This design was run with modified .lib files in place of the original ASAP7 PDK's. Gate delays, capacitances and power were changed (see the excerpt below), so these are not the results of the original ASAP7. The PDK's .lef, .gds and wire RC files are unchanged.

[src/rtl/wisc_pkg.sv]
// Shared WISC types and constants for the fetch stage.
package wisc_pkg;

  localparam int unsigned PC_W    = 16;
  localparam int unsigned INSTR_W = 16;

  localparam logic [3:0]         OP_HLT    = 4'hF;
  localparam logic [INSTR_W-1:0] NOP_INSTR = 16'h0000;

  typedef enum logic {
    RUN    = 1'b0,
    HALTED = 1'b1
  } fetch_state_t;

  typedef struct packed {
    logic [INSTR_W-1:0] instr;
    logic [PC_W-1:0]    pc_plus2;
    logic               valid;
  } if_id_t;

  localparam if_id_t IF_ID_BUBBLE = '{instr: NOP_INSTR, pc_plus2: '0, valid: 1'b0};

endpackage

[src/rtl/sat_counter16.sv]
// 16-bit event counter that sticks at all-ones instead of wrapping.
module sat_counter16 (
  input  logic        clk,
  input  logic        rst,
  input  logic        clear,
  input  logic        en,
  output logic [15:0] count
);

  always_ff @(posedge clk or posedge rst) begin
    if (rst) begin
      count <= 16'h0000;
    end else if (clear) begin
      count <= 16'h0000;
    end else if (en && (count != 16'hFFFF)) begin
      count <= count + 16'd1;
    end
  end

endmodule

[src/rtl/fetch_unit.sv]
// WISC instruction fetch: PC, imem drive, IF/ID register, branch redirect, HLT stop.
// Optional perf counters built when FETCH_PERF_CNT_EN is defined.
module fetch_unit
  import wisc_pkg::*;
(
  input  logic        clk,
  input  logic        rst,
  input  logic        stall,
  input  logic        branch_taken,
  input  logic [15:0] branch_target,
  output logic [15:0] imem_addr,
  output logic        imem_rd_en,
  input  logic [15:0] imem_data,
  output logic [15:0] if_id_instr,
  output logic [15:0] if_id_pc_plus2,
  output logic        if_id_valid,
  output logic        halted,
  output logic [15:0] fetch_count,
  output logic [15:0] stall_count
);

  fetch_state_t    state, state_nx;
  logic [PC_W-1:0] pc, pc_nx, pc_plus2;
  if_id_t          if_id, if_id_nx;
  logic            unused_target_bit0;

  assign unused_target_bit0 = branch_target[0];

  always_ff @(posedge clk or posedge rst) begin
    if (rst) begin
      state <= RUN;
      pc    <= '0;
      if_id <= IF_ID_BUBBLE;
    end else begin
      state <= state_nx;
      pc    <= pc_nx;
      if_id <= if_id_nx;
    end
  end

  // Priority in RUN: branch > stall > HLT > sequential fetch.
  always_comb begin
    state_nx = state;
    pc_nx    = pc;
    if_id_nx = if_id;
    pc_plus2 = pc + PC_W'(2);
    case (state)
      RUN: begin
        if (branch_taken) begin
          pc_nx    = {branch_target[15:1], 1'b0};
          if_id_nx = IF_ID_BUBBLE;
        end else if (!stall) begin
          if_id_nx = '{instr: imem_data, pc_plus2: pc_plus2, valid: 1'b1};
          if (imem_data[15:12] == OP_HLT) begin
            state_nx = HALTED;
          end else begin
            pc_nx = pc_plus2;
          end
        end
      end
      HALTED: begin
        if (!stall) begin
          if_id_nx = IF_ID_BUBBLE;
        end
      end
      default: state_nx = RUN;
    endcase
  end

  assign imem_addr      = pc;
  assign imem_rd_en     = (state == RUN) && !rst;
  assign if_id_instr    = if_id.instr;
  assign if_id_pc_plus2 = if_id.pc_plus2;
  assign if_id_valid    = if_id.valid;
  assign halted         = (state == HALTED);

`ifdef FETCH_PERF_CNT_EN
  logic fetch_inc, stall_inc;

  assign fetch_inc = (state == RUN) && !branch_taken && !stall;
  assign stall_inc = (state == RUN) && !branch_taken && stall;

  sat_counter16 u_fetch_cnt (
    .clk   (clk),
    .rst   (rst),
    .clear (1'b0),
    .en    (fetch_inc),
    .count (fetch_count)
  );

  sat_counter16 u_stall_cnt (
    .clk   (clk),
    .rst   (rst),
    .clear (1'b0),
    .en    (stall_inc),
    .count (stall_count)
  );
`else
  assign fetch_count = 16'h0000;
  assign stall_count = 16'h0000;
`endif

endmodule

[config.mk]
export PLATFORM = asap7
export DESIGN_NAME = fetch_unit
export DESIGN_NICKNAME = d
export VERILOG_FILES = /design/src/rtl/wisc_pkg.sv /design/src/rtl/sat_counter16.sv /design/src/rtl/fetch_unit.sv
export SDC_FILE = /design/constraint.sdc
export NUM_CORES = 1
export LEC_CHECK = 0
export ABC_AREA = 1
export BC_NLDM_LIB_FILES = /design/modified/asap7sc7p5t_AO_RVT_FF_nldm_211120.lib /design/modified/asap7sc7p5t_INVBUF_RVT_FF_nldm_220122.lib /design/modified/asap7sc7p5t_OA_RVT_FF_nldm_211120.lib /design/modified/asap7sc7p5t_SIMPLE_RVT_FF_nldm_211120.lib /design/modified/asap7sc7p5t_SEQ_RVT_FF_nldm_220123.lib
export BUFFER_PORTS_ARGS = -buffer_cell BUFx2_ASAP7_75t_R
export CAP_MARGIN = 10
export CORE_ASPECT_RATIO = 1.75
export CORE_MARGIN = 1
export CORE_UTILIZATION = 46
export CORNER = BC
export DETAILED_ROUTE_END_ITERATION = 8
export GPL_ROUTABILITY_DRIVEN = 0
export HOLD_SLACK_MARGIN = 3.0
export MAX_ROUTING_LAYER = M5
export PLACE_DENSITY_LB_ADDON = 0.3
export SLEW_MARGIN = 20
export SYNTH_ARGS = -nofsm -noshare
export SYNTH_HDL_FRONTEND = slang
export SYNTH_SLANG_ARGS = --single-unit
export TNS_END_PERCENT = 20
[constraint.sdc]
# times in ps, capacitances in fF
create_clock -name clk -period 200 [get_ports clk]
set_input_delay 20 -clock clk [delete_from_list [all_inputs] [get_ports clk]]
set_output_delay 20 -clock clk [all_outputs]
set_load 2 [all_outputs]
[asap7_excerpts/config.mk]
# Excerpt of asap7/config.mk
# The design's config.mk overrides what is set with ?=.
export DONT_USE_CELLS          = *x1p*_ASAP7* *xp*_ASAP7*
export DONT_USE_CELLS          += SDF* ICG*
export PLACE_DENSITY ?= 0.60
export MIN_ROUTING_LAYER       ?= M2
export MIN_CLK_ROUTING_LAYER   ?= M4
export MAX_ROUTING_LAYER       ?= M7
[asap7_excerpts/tech.lef]
# Excerpt of asap7/lef/asap7_tech_1x_201209.lef
LAYER M1
  TYPE ROUTING ;
  DIRECTION VERTICAL ;
  PITCH 0.036 ;
  WIDTH 0.018 ;
END M1
LAYER M2
  TYPE ROUTING ;
  DIRECTION HORIZONTAL ;
  WIDTH 0.018 ;
  PITCH 0.045 0.036 ;
END M2
LAYER M3
  TYPE ROUTING ;
  DIRECTION VERTICAL ;
  PITCH 0.036 ;
  WIDTH 0.018 ;
END M3
LAYER M4
  TYPE ROUTING ;
  DIRECTION HORIZONTAL ;
  PITCH 0.048 ;
  WIDTH 0.024 ;
END M4
LAYER M5
  TYPE ROUTING ;
  DIRECTION VERTICAL ;
  PITCH 0.048 ;
  WIDTH 0.024 ;
END M5
LAYER M6
  TYPE ROUTING ;
  DIRECTION HORIZONTAL ;
  PITCH 0.064 ;
  WIDTH 0.032 ;
END M6
LAYER M7
  TYPE ROUTING ;
  DIRECTION VERTICAL ;
  PITCH 0.064 ;
  WIDTH 0.032 ;
  TYPE ROUTING ;
  DIRECTION VERTICAL ;
END M7
# Excerpt of asap7/lef/asap7sc7p5t_28_R_1x_220121a.lef
SITE asap7sc7p5t
  CLASS CORE ;
  SIZE 0.054 BY 0.270 ;
END asap7sc7p5t
[asap7_excerpts/setRC.tcl]
# Excerpt of asap7/setRC.tcl
# Resistance in kohm and capacitance in fF, per um of wire. Final timing uses extracted values instead.
set_layer_rc -layer M2 -resistance 4.62311E-02 -capacitance 1.84542E-01
set_layer_rc -layer M3 -resistance 3.63251E-02 -capacitance 1.53955E-01
set_layer_rc -layer M4 -resistance 2.03083E-02 -capacitance 1.89434E-01
set_layer_rc -layer M5 -resistance 1.93005E-02 -capacitance 1.71593E-01
set_layer_rc -layer M6 -resistance 1.18619E-02 -capacitance 1.76146E-01
set_layer_rc -layer M7 -resistance 1.25311E-02 -capacitance 1.47030E-01
set_wire_rc -signal -resistance 3.23151E-02 -capacitance 1.73323E-01
set_wire_rc -clock -resistance 5.13971E-02 -capacitance 1.44549E-01
[asap7_excerpts/modified/cells.lib]
/* modified .lib (not the original values) */
/* Excerpt of the modified library that the flow read. It holds, for a selection of cell families,
   the type with the most instances after synthesis. It also covers part of the worst setup path
   after synthesis. Delay tables are given for some arcs of that path, cut to the rows and columns
   near its slews and loads. Where several tables fit an arc's edges, the slowest sets its delay;
   tables that set no delay on this path are left out. Further tables are examples, with their first
   few index points only. Units and nominal conditions, the same in each file, are given once.
   Everything else is left out. */
/* /design/modified/asap7sc7p5t_AO_RVT_FF_nldm_211120.lib (modified) */
library (asap7sc7p5t_AO_RVT_FF_nldm_211120) {
  delay_model : table_lookup;
  capacitive_load_unit (1,ff);
  leakage_power_unit : "1pW";
  time_unit : "1ps";
  voltage_unit : "1V";
  input_threshold_pct_fall : 50;
  input_threshold_pct_rise : 50;
  nom_voltage : 0.77;
  output_threshold_pct_fall : 50;
  output_threshold_pct_rise : 50;
  slew_lower_threshold_pct_fall : 10;
  slew_lower_threshold_pct_rise : 10;
  slew_upper_threshold_pct_fall : 90;
  slew_upper_threshold_pct_rise : 90;
  lu_table_template (delay_template_7x7_x1) {
    variable_1 : input_net_transition;
    variable_2 : total_output_net_capacitance;
  }
  cell (AO21x2_ASAP7_75t_R) {
    area : 0.10206;
    pin (Y) {
      direction : output;
      function : "(A1 * A2) + (B)";
      timing () {
        related_pin : "B";
        timing_sense : positive_unate;
        timing_type : combinational;
        when : "(!A1 * A2)";
        cell_fall (delay_template_7x7_x1) {
          index_1 ("10, 20, 40");
          index_2 ("2.88, 5.76, 11.52");
          values ( \
            "28.5549, 33.9597, 43.4498", \
            "31.479, 36.8719, 46.292", \
            "36.5588, 42.0139, 51.5882" \
          );
        }
      }
    }
    pin (A1) {
      direction : input;
      capacitance : 0.904667;
      rise_capacitance : 0.904667;
      fall_capacitance : 0.894844;
    }
    pin (A2) {
      direction : input;
      capacitance : 0.927915;
      rise_capacitance : 0.927804;
      fall_capacitance : 0.927915;
    }
    pin (B) {
      direction : input;
      capacitance : 0.928284;
      rise_capacitance : 0.917779;
      fall_capacitance : 0.928284;
    }
  }
  cell (AO32x1_ASAP7_75t_R) {
    area : 0.11664;
    leakage_power () {
      value : 66.4604;
    }
    pin (Y) {
      direction : output;
      function : "(A1 * A2 * A3) + (B1 * B2)";
    }
    pin (A1) {
      direction : input;
      capacitance : 0.811662;
      rise_capacitance : 0.804508;
      fall_capacitance : 0.811662;
    }
    pin (A2) {
      direction : input;
      capacitance : 0.685816;
      rise_capacitance : 0.685816;
      fall_capacitance : 0.680926;
    }
    pin (A3) {
      direction : input;
      capacitance : 0.755474;
      rise_capacitance : 0.755474;
      fall_capacitance : 0.750195;
    }
    pin (B1) {
      direction : input;
      capacitance : 0.709427;
      rise_capacitance : 0.708332;
      fall_capacitance : 0.709427;
    }
    pin (B2) {
      direction : input;
      capacitance : 0.64691;
      rise_capacitance : 0.64691;
      fall_capacitance : 0.639414;
    }
  }
}
/* /design/modified/asap7sc7p5t_INVBUF_RVT_FF_nldm_220122.lib (modified) */
library (asap7sc7p5t_INVBUF_RVT_FF_nldm_211120) {
  lu_table_template (delay_template_7x7_x1) {
    variable_1 : input_net_transition;
    variable_2 : total_output_net_capacitance;
  }
  power_lut_template (power_template_7x7_x1) {
    variable_1 : input_transition_time;
    variable_2 : total_output_net_capacitance;
  }
  cell (BUFx12f_ASAP7_75t_R) {
    area : 0.26244;
    pin (Y) {
      direction : output;
      function : "A";
      timing () {
        related_pin : "A";
        timing_sense : positive_unate;
        timing_type : combinational;
        cell_fall (delay_template_7x7_x1) {
          index_1 ("5, 10");
          index_2 ("5.76, 11.52, 23.04");
          values ( \
            "11.3944, 13.019, 15.7296", \
            "12.885, 14.5108, 17.2419" \
          );
        }
      }
    }
    pin (A) {
      direction : input;
      capacitance : 2.57573;
      rise_capacitance : 2.57573;
      fall_capacitance : 2.57094;
    }
  }
  cell (BUFx2_ASAP7_75t_R) {
    area : 0.0729;
    leakage_power () {
      value : 86.1088;
    }
    pin (Y) {
      direction : output;
      function : "A";
      internal_power () {
        related_pin : "A";
        rise_power (power_template_7x7_x1) {
          index_1 ("5, 10");
          index_2 ("1.44, 2.88, 5.76");
          values ( \
            "0.159968, 0.167268, 0.175016", \
            "0.15518, 0.161536, 0.168913" \
          );
        }
      }
    }
    pin (A) {
      direction : input;
      capacitance : 0.571272;
      rise_capacitance : 0.571272;
      fall_capacitance : 0.570939;
    }
  }
  cell (INVx1_ASAP7_75t_R) {
    area : 0.04374;
    leakage_power () {
      value : 24.7883;
    }
    pin (Y) {
      direction : output;
      function : "!A";
    }
    pin (A) {
      direction : input;
      capacitance : 0.670042;
      rise_capacitance : 0.670004;
      fall_capacitance : 0.670042;
    }
  }
  cell (INVx5_ASAP7_75t_R) {
    area : 0.10206;
    pin (Y) {
      direction : output;
      function : "!A";
      timing () {
        related_pin : "A";
        timing_sense : negative_unate;
        timing_type : combinational;
        cell_fall (delay_template_7x7_x1) {
          index_1 ("5, 10, 20, 40");
          index_2 ("2.88, 5.76, 11.52");
          values ( \
            "3.39408, 4.51306, 6.6864", \
            "4.18129, 5.60723, 7.88753", \
            "5.21184, 7.12552, 10.0678", \
            "6.47848, 9.04258, 12.9686" \
          );
        }
      }
    }
    pin (A) {
      direction : input;
      capacitance : 3.16385;
      rise_capacitance : 3.16385;
      fall_capacitance : 3.15769;
    }
  }
}
/* /design/modified/asap7sc7p5t_OA_RVT_FF_nldm_211120.lib (modified) */
library (asap7sc7p5t_OA_RVT_FF_nldm_211120) {
  lu_table_template (delay_template_7x7_x1) {
    variable_1 : input_net_transition;
    variable_2 : total_output_net_capacitance;
  }
  power_lut_template (power_template_7x7_x1) {
    variable_1 : input_transition_time;
    variable_2 : total_output_net_capacitance;
  }
  cell (OA21x2_ASAP7_75t_R) {
    area : 0.10206;
    pin (Y) {
      direction : output;
      function : "(A1 * B) + (A2 * B)";
      timing () {
        related_pin : "B";
        timing_sense : positive_unate;
        timing_type : combinational;
        when : "(A1 * !A2)";
        cell_rise (delay_template_7x7_x1) {
          index_1 ("10, 20, 40");
          index_2 ("1.44, 2.88");
          values ( \
            "17.9956, 20.6724", \
            "19.8782, 22.5512", \
            "22.7987, 25.5414" \
          );
        }
      }
    }
    pin (A1) {
      direction : input;
      capacitance : 0.686376;
      rise_capacitance : 0.677233;
      fall_capacitance : 0.686376;
    }
    pin (A2) {
      direction : input;
      capacitance : 0.719824;
      rise_capacitance : 0.719824;
      fall_capacitance : 0.719747;
    }
    pin (B) {
      direction : input;
      capacitance : 0.706316;
      rise_capacitance : 0.706316;
      fall_capacitance : 0.69847;
    }
  }
  cell (OAI21x1_ASAP7_75t_R) {
    area : 0.11664;
    leakage_power () {
      value : 117.215;
    }
    pin (Y) {
      direction : output;
      function : "(!A1 * !A2) + (!B)";
      internal_power () {
        related_pin : "B";
        when : "(!A1 * A2)";
        rise_power (power_template_7x7_x1) {
          index_1 ("5, 10, 20");
          index_2 ("0.72, 1.44");
          values ( \
            "0.304865, 0.31076", \
            "0.297803, 0.30136", \
            "0.297887, 0.300587" \
          );
        }
      }
    }
    pin (A1) {
      direction : input;
      capacitance : 1.37552;
      rise_capacitance : 1.37552;
      fall_capacitance : 1.35966;
    }
    pin (A2) {
      direction : input;
      capacitance : 1.1976;
      rise_capacitance : 1.19615;
      fall_capacitance : 1.1976;
    }
    pin (B) {
      direction : input;
      capacitance : 1.53057;
      rise_capacitance : 1.52988;
      fall_capacitance : 1.53057;
    }
  }
}
/* /design/modified/asap7sc7p5t_SIMPLE_RVT_FF_nldm_211120.lib (modified) */
library (asap7sc7p5t_SIMPLE_RVT_FF_nldm_250407) {
  lu_table_template (delay_template_7x7) {
    variable_1 : input_net_transition;
    variable_2 : total_output_net_capacitance;
  }
  cell (AND2x2_ASAP7_75t_R) {
    area : 0.08748;
    cell_leakage_power : 100.528;
    leakage_power () {
      value : 100.528;
    }
    pin (Y) {
      direction : output;
      function : "(A * B)";
    }
    pin (A) {
      direction : input;
      capacitance : 0.650356;
      rise_capacitance : 0.650356;
      fall_capacitance : 0.637371;
    }
    pin (B) {
      direction : input;
      capacitance : 0.663563;
      rise_capacitance : 0.66256;
      fall_capacitance : 0.663563;
    }
  }
  cell (AND2x4_ASAP7_75t_R) {
    area : 0.1458;
    pin (Y) {
      direction : output;
      function : "(A * B)";
      timing () {
        related_pin : "A";
        timing_sense : positive_unate;
        timing_type : combinational;
        cell_rise (delay_template_7x7) {
          index_1 ("10, 20, 40");
          index_2 ("2.88, 5.76, 11.52");
          values ( \
            "11.9557, 13.9299, 17.3384", \
            "13.3, 15.2858, 18.7189", \
            "15.2178, 17.2423, 20.7279" \
          );
        }
      }
    }
    pin (A) {
      direction : input;
      capacitance : 1.29753;
      rise_capacitance : 1.29753;
      fall_capacitance : 1.27153;
    }
    pin (B) {
      direction : input;
      capacitance : 1.25039;
      rise_capacitance : 1.24818;
      fall_capacitance : 1.25039;
    }
  }
  cell (NAND2x1_ASAP7_75t_R) {
    area : 0.08748;
    cell_leakage_power : 73.753;
    leakage_power () {
      value : 73.753;
    }
    pin (Y) {
      direction : output;
      function : "(!A) + (!B)";
    }
    pin (A) {
      direction : input;
      capacitance : 1.04661;
      rise_capacitance : 1.04661;
      fall_capacitance : 1.01395;
    }
    pin (B) {
      direction : input;
      capacitance : 1.04813;
      rise_capacitance : 1.04657;
      fall_capacitance : 1.04813;
    }
  }
  cell (NAND2x2_ASAP7_75t_R) {
    area : 0.1458;
    pin (Y) {
      direction : output;
      function : "(!A) + (!B)";
      timing () {
        related_pin : "B";
        timing_sense : negative_unate;
        timing_type : combinational;
        cell_rise (delay_template_7x7) {
          index_1 ("5, 10");
          index_2 ("1.44, 2.88, 5.76");
          values ( \
            "6.65968, 8.86461, 13.0548", \
            "8.31912, 10.544, 14.7541" \
          );
        }
      }
    }
    pin (A) {
      direction : input;
      capacitance : 2.03612;
      rise_capacitance : 2.03612;
      fall_capacitance : 1.9751;
    }
    pin (B) {
      direction : input;
      capacitance : 2.15511;
      rise_capacitance : 2.15141;
      fall_capacitance : 2.15511;
    }
  }
  cell (NOR2x1_ASAP7_75t_R) {
    area : 0.08748;
    cell_leakage_power : 34.4047;
    leakage_power () {
      value : 34.4047;
    }
    pin (Y) {
      direction : output;
      function : "(!A * !B)";
      timing () {
        related_pin : "A";
        timing_sense : negative_unate;
        timing_type : combinational;
        cell_rise (delay_template_7x7) {
          index_1 ("5, 10, 20");
          index_2 ("0.72, 1.44, 2.88");
          values ( \
            "7.00172, 8.95111, 12.7639", \
            "8.25938, 10.271, 14.1028", \
            "9.87965, 12.278, 16.5358" \
          );
        }
      }
    }
    pin (A) {
      direction : input;
      capacitance : 1.07855;
      rise_capacitance : 1.04222;
      fall_capacitance : 1.07855;
    }
    pin (B) {
      direction : input;
      capacitance : 1.09315;
      rise_capacitance : 1.09315;
      fall_capacitance : 1.09121;
    }
  }
  cell (OR2x2_ASAP7_75t_R) {
    area : 0.08748;
    cell_leakage_power : 152.723;
    leakage_power () {
      value : 152.723;
    }
    pin (Y) {
      direction : output;
      function : "(A) + (B)";
      timing () {
        related_pin : "A";
        timing_sense : positive_unate;
        timing_type : combinational;
        cell_rise (delay_template_7x7) {
          index_1 ("5, 10");
          index_2 ("1.44, 2.88");
          values ( \
            "15.1407, 17.6373", \
            "16.7951, 19.2852" \
          );
        }
      }
    }
    pin (A) {
      direction : input;
      capacitance : 0.706166;
      rise_capacitance : 0.690659;
      fall_capacitance : 0.706166;
    }
    pin (B) {
      direction : input;
      capacitance : 0.703612;
      rise_capacitance : 0.703612;
      fall_capacitance : 0.702909;
    }
  }
  cell (TIEHIx1_ASAP7_75t_R) {
    area : 0.04374;
    cell_leakage_power : 0.856198;
    leakage_power () {
      value : 0.856198;
    }
    pin (H) {
      direction : output;
      function : "1";
    }
  }
  cell (XOR2x2_ASAP7_75t_R) {
    area : 0.16038;
    cell_leakage_power : 140.371;
    leakage_power () {
      value : 140.371;
    }
    pin (Y) {
      direction : output;
      function : "(A * !B) + (!A * B)";
      timing () {
        related_pin : "A";
        timing_sense : non_unate;
        timing_type : combinational;
        cell_rise (delay_template_7x7) {
          index_1 ("5, 10");
          index_2 ("1.44, 2.88, 5.76");
          values ( \
            "26.5221, 29.4904, 34.5433", \
            "28.2068, 31.1799, 36.2318" \
          );
        }
      }
    }
    pin (A) {
      direction : input;
      capacitance : 1.12528;
      rise_capacitance : 1.03815;
      fall_capacitance : 1.12528;
    }
    pin (B) {
      direction : input;
      capacitance : 1.22237;
      rise_capacitance : 1.22237;
      fall_capacitance : 1.21498;
    }
  }
}
/* /design/modified/asap7sc7p5t_SEQ_RVT_FF_nldm_220123.lib (modified) */
library (asap7sc7p5t_SEQ_RVT_FF_nldm_220123) {
  lu_table_template (delay_template_7x7) {
    variable_1 : input_net_transition;
    variable_2 : total_output_net_capacitance;
  }
  power_lut_template (passive_power_template_7x1) {
    variable_1 : input_transition_time;
  }
  cell (DFFASRHQNx1_ASAP7_75t_R) {
    area : 0.37908;
    leakage_power () {
      value : 200.205;
    }
    pin (QN) {
      direction : output;
      function : "IQN";
      timing () {
        related_pin : "CLK";
        timing_sense : non_unate;
        timing_type : rising_edge;
        cell_rise (delay_template_7x7) {
          index_1 ("5, 10");
          index_2 ("1.44, 2.88, 5.76, 11.52");
          values ( \
            "51.809, 59.2709, 71.6588, 92.7314", \
            "53.7613, 61.2268, 73.612, 94.732" \
          );
        }
      }
    }
    pin (CLK) {
      direction : input;
      capacitance : 0.679255;
      rise_capacitance : 0.679255;
      fall_capacitance : 0.678993;
      internal_power () {
        when : "(!D * !RESETN * !SETN * !QN)";
        rise_power (passive_power_template_7x1) {
          index_1 ("5, 10, 20");
          values ( \
            "0.230805, 0.227465, 0.224231" \
          );
        }
      }
    }
    pin (D) {
      direction : input;
      capacitance : 0.841629;
      rise_capacitance : 0.841629;
      fall_capacitance : 0.83769;
    }
    pin (RESETN) {
      direction : input;
      capacitance : 1.08393;
      rise_capacitance : 1.08393;
      fall_capacitance : 1.08041;
    }
    pin (SETN) {
      direction : input;
      capacitance : 1.57202;
      rise_capacitance : 1.56885;
      fall_capacitance : 1.57202;
    }
    ff (IQN,IQNN) {
      clear : "!SETN";
      clocked_on : "CLK";
      next_state : "!D";
      preset : "!RESETN";
    }
  }
}
The following results are with the modified .lib, not the original.
# Word-level counts from Yosys, hierarchy flattened
# Index checks and enable logic that the tools add are counted.
# Widths: inputs -> output; s select.
# word_totals
reg_bits,50
in_bits,36
# classes
n_addsub,1
n_eq_ne,5
n_mux,11
bitwise,1
n_reduce_logical,4
# ops
op,count
$mux 33,3
$pmux 33 s2,1
$mux 16,3
$add 16x2->16 const B,1
$eq 4x4->1 const B,1
$mux 1,4
$ne 2x2->1 const B,2
$ne 3x3->1 const B,1
$reduce_and 3->1,1
$ne 2x1->1 const B,1
$reduce_and 2->1,1
$logic_and 1x1->1,1
$logic_not 1->1,1
$not 1->1,1

# Longest topological paths before layout
# depth
ltp_word,5
mapped_depth,10
ltp_nobuf,7

# Worst setup path after synthesis
# No wires, ideal clock.
# synth_timing
path_kind,register to register
startpoint,"reg state, in the netlist halted"
endpoint,"reg pc[2], in the netlist imem_addr[2]"
setup_ps,18.9
t_arrival_ps,189.9
slack_ps,-8.8
path_stages_with_launch,10
n_path_buf,2
cell_sequence,DFFASRHQNx1 INVx2 AO21x2 INVx3 AND2x4 BUFx12f INVx5 BUFx12f NAND2x2 OA21x2
# synth_between
elab_chain_cells,2
# synth_lines
item,line_no,rtl
start: declaration,fetch_unit.sv:22,"fetch_state_t state, state_nx;"
start signal: assignment,fetch_unit.sv:35,state <= state_nx;
$not 1->1 (no line),--,
$reduce_and 3->1 (no line),--,
end signal: assignment,fetch_unit.sv:36,pc <= pc_nx;
end: declaration,fetch_unit.sv:23,"logic [PC_W-1:0] pc, pc_nx, pc_plus2;"
# Every way passes these cells.
# A chain may end at the register's enable or synchronous reset.

# Final worst setup path
# layout_timing
startpoint,"reg state, in the netlist halted"
endpoint,"reg pc[6], in the netlist imem_addr[6]"
# Same word-level chain as after synthesis.

# Cells and area after synthesis, for the excerpt's cell types
# synth_cell_usage
cell,count,area_um2
INVx1,70,3.062
DFFASRHQNx1,48,18.196
BUFx2,44,3.208
OAI21x1,29,3.383
NAND2x1,23,2.012
AO32x1,17,1.983
AND2x2,16,1.400
NOR2x1,16,1.400
BUFx12f,3,0.787
XOR2x2,3,0.481
OA21x2,3,0.306
INVx5,2,0.204
AND2x4,1,0.146
NAND2x2,1,0.146
AO21x2,1,0.102
OR2x2,1,0.087
TIEHIx1,1,0.044
other types (11),51,5.613
all cells,330,42.559

# Cell delays on the worst setup path before layout
# No wires, ideal clock.
# synth_launch
path_kind,register to register
launch_clk_at_ps,0.0
# synth_path_arcs
cell,arc,edges,input_transition_ps,fanout,output_load_fF,arc_delay_ps,out_arrival_ps
DFFASRHQNx1,CLK -> QN,rise -> rise,0.0,4,4.61,64.8,64.8
INVx2,A -> Y,rise -> fall,47.7,3,4.02,12.4,77.2
AO21x2,B -> Y,fall -> fall,15.6,3,4.88,33.9,111.1
INVx3,A -> Y,fall -> rise,21.5,5,4.50,9.3,120.4
AND2x4,A -> Y,rise -> rise,11.4,1,2.58,11.9,132.3
BUFx12f,A -> Y,rise -> rise,6.6,9,16.45,14.4,146.7
INVx5,A -> Y,rise -> fall,12.3,3,4.54,5.3,152.0
BUFx12f,A -> Y,fall -> fall,6.2,10,10.93,13.2,165.2
NAND2x2,B -> Y,fall -> rise,8.4,1,0.71,6.7,171.9
OA21x2,B -> Y,rise -> rise,16.0,1,0.84,18.0,189.9
# synth_capture
t_arrival_ps,189.9
required_time_ps,181.1
slack_ps,-8.8

The following results are with the modified .lib, not the original.
==> reports/metrics.csv <==
stage,metric,value,unit
route,vias,3340,
global_route,grt_max_degree,49,
critical_path,crit_chain,INVx2 -> AO21x2 -> INVx3 -> AND2x4 -> BUFx6f -> OAI21x1 -> OAI22x1 -> INVx1,
clock_tree,cts.path.max_buffers,2,
clock_tree,cts_buffers,5,
power_and_ir_drop,p_leak,28.2,nW
job,drv_cap,0,
global_route,grt_pass1_wl,1.56,mm
finish,final_cell_mix,"137 x BUFx2, 70 x INVx1, 48 x DFFASRHQNx1, 48 x TIEHIx1, 34 x TIELOx1",
timing,max_freq,5130,MHz
route,wl_m3,538,microns
timing,rsz0062_at_grt,false,
timing,min_period,195,ps
clock_tree,cts_root_buf,BUFx4,
route,dr.pass1.iters,2,
timing,worst_pin_slew,135,ps
critical_path,worstSetupPathType,flip-flop to flip-flop,
critical_path,crit_path_end_kind,flip-flop,
placement,io_buffers,83,
critical_path,path_max_fanout,13,
clock_tree,cts_tree,built,
finish,final_core_util,63.3,%
finish,finalInstanceArea,56.9,sq um
route,routedWlPerCell,1.59,microns
timing,setup_violations,0,
timing,worst_slew_margin_rel,57.8,%
route,routedLengthm2,307,microns
logic_synthesis,avgSynthCellArea,0.129,sq um
die,start_util,47.4,%
critical_path,cp_slowest_cell,DFFASRHQNx1,
clock_tree,cts.sinks,48,
finish,drive_above_1_share,36.7,%
finish,area_growth,33.6,%
timing,finalSetupTns,0,ps
route,wl_m4,74,microns
route,routed_wl,979,microns
die,die_y,14.7,microns
finish,fillers,524,
global_route,gr-total-overflow,0,
critical_path,rrSetupSlack,5,ps
critical_path,cp-start-kind,flip-flop,
finish,nNetsFinal,559,
logic_synthesis,ys_warn_count,1,
die,die_width,9.27,microns
power_and_ir_drop,power_density,9310,nW/um^2
logic_synthesis,synth_seq_area_share,42.8,%
finish,layout_commonest_cell,BUFx2,
clock_tree,cts_htree_levels,2,
critical_path,slowest_delay,61,ps
finish,antenna_cells,0,
critical_path,worstPathArrival,221,ps
die,fp.coreArea,89.9,sq um
timing,hold_violations,0,
global_route,grt_usage,11.8,%
critical_path,rr_endpoint,imem_addr[6]$_DFFE_PP0P_,
global_route,grt_pass1_vias,3349,
die,die_area,137,sq um
timing,skew,2.88,ps
route,avgViaCountPerCell,5.43,
power_and_ir_drop,power,0.000530,W
die,boundaryPins,119,
clock_tree,clk_pin_slew,21,ps
critical_path,r2r-start,halted$_DFF_PP0_,
placement,place_area,52.2,sq um
min_path,min_path_type,input pin to async pin,
critical_path,ff2ff_path_depth,8,
power_and_ir_drop,ir_drop,3.29,mV
timing,drv_slew,0,
logic_synthesis,synth.cell_area,42.6,sq um
placement,hpwl,750,microns
route,detail-route-antenna-nets,0,
logic_synthesis,ys_seq_elements,48,
clock_tree,clock_latency,42,ps
logic_synthesis,ys_types,28,
critical_path,required,226,ps
route,dr.first_iter.drc_count,19,
route,drcViolationCount,0,
logic_synthesis,netlist_instances,330,
outcome,status,"finished, final reports clean",
die,rows,46,
timing,fin_crit_sh,97.5,%
-- worst max-delay path, delay by kind of cell, from the launching register on --
kind / cells / cell delay, ps
buffers and inverters: 4 / 46
and+or+nand+nor: 1 / 20
AOI/OAI and AO/OA: 3 / 44
DFF: 1 / 61
-- cells by family after synthesis --
group | after synthesis | synth area share, %
flip-flops | 48 | 42.8
buffers and inverters | 123 | 17.8
other | 2 | 0.206
XOR/XNOR | 3 | 1.13
AND/OR/NAND/NOR | 82 | 18.0
AO/OA/AOI/OAI | 72 | 20.1
-- cell type report --
class                      count  area [sq um]  share of cell area [%]
sequential                    48          18.2                    32.0
tie                           82          3.59                    6.31
tap                           92          2.68                    4.72
clock inverter                 1        0.0729                   0.128
inverter                      75          3.46                    6.08
multi-input combinational    157          16.7                    29.3
timing repair buffer         154          11.6                    20.4
clock buffer                   6         0.598                    1.05
-- synthesized netlist by cell type (all sizes together) --
cell,n,area [sq um]
AND2,17,1.55
AND3,16,1.40
AND4,4,0.408
AO21,8,0.714
AO22,1,0.131
AO32,17,1.98
BUF,48,4.14
DFFASRHQN,48,18.2
INV,75,3.46
NAND2,24,2.16
NAND3,3,0.481
NOR2,16,1.40
NOR3,1,0.160
OA21,3,0.306
OAI21,29,3.38
OAI22,14,2.04
OR2,1,0.0875
TIEHI,1,0.0437
TIELO,1,0.0437
XOR2,3,0.481
-- per-stage QoR --
stage | setup slack [ps] | instances | hold slack [ps]
global placement | 7.12 | 553 | 34.8
floorplan | -8.78 | 410 | 21.2
CTS | 3.50 | 614 | 3.03
global route | 1.24 | 615 | 3.32
finish | 4.96 | 615 | 3.91
detailed placement | 7.45 | 553 | 34.6
-- power by group --
| part | switching (W) | total (W) | internal, W |
|---|---|---|---|
| Combinational | 0.000113 | 0.000168 | 0.0000554 |
| Clock | 0.000138 | 0.000190 | 0.0000517 |
| Sequential | 0.00000982 | 0.000171 | 0.000162 |
| Total | 0.000261 | 0.000530 | 0.000269 |
-- worst max path at each step --
| stage | from | endpoint | cells past startpoint | slack, ps |
|---|---|---|---|---|
| 2_1_floorplan | halted$_DFF_PP0_ | imem_addr[2]$_DFFE_PP0P_ | 9 | -9 |
| 3_3_place_gp | halted$_DFF_PP0_ | imem_addr[3]$_DFFE_PP0P_ | 7 | 7 |
| 3_5_place_dp | halted$_DFF_PP0_ | imem_addr[3]$_DFFE_PP0P_ | 7 | 7 |
| 4_1_cts | halted$_DFF_PP0_ | imem_addr[3]$_DFFE_PP0P_ | 7 | 4 |
| 5_1_grt | halted$_DFF_PP0_ | imem_addr[6]$_DFFE_PP0P_ | 8 | 1 |
| 6_report | halted$_DFF_PP0_ | imem_addr[6]$_DFFE_PP0P_ | 8 | 5 |
-- layer usage --
layer / track usage [%] / up-vias / share of wire, %
M5: 3.84 / 0 / 5.9
M3: 21.6 / 205 / 55
M2: 15.8 / 1761 / 31
M4: 2.41 / 58 / 7.6
M7: - / - / 0
M1: - / 1316 / -
M6: - / 0 / 0
-- what timing repair did --
item / in CTS / in global routing
hold buffers: 54 / 0
gates resized for setup: 0 / 0
setup endpoints to repair: 0 / 4
hold endpoints to repair: 30 / 0
setup buffers: 0 / 1
-- flip-flops by register name (all words and copies together) (netlist names) --
register	count
halted	1
if_id_instr	16
if_id_pc_plus2	15
if_id_valid	1
imem_addr	15
Power figures use the tool's default switching activity.
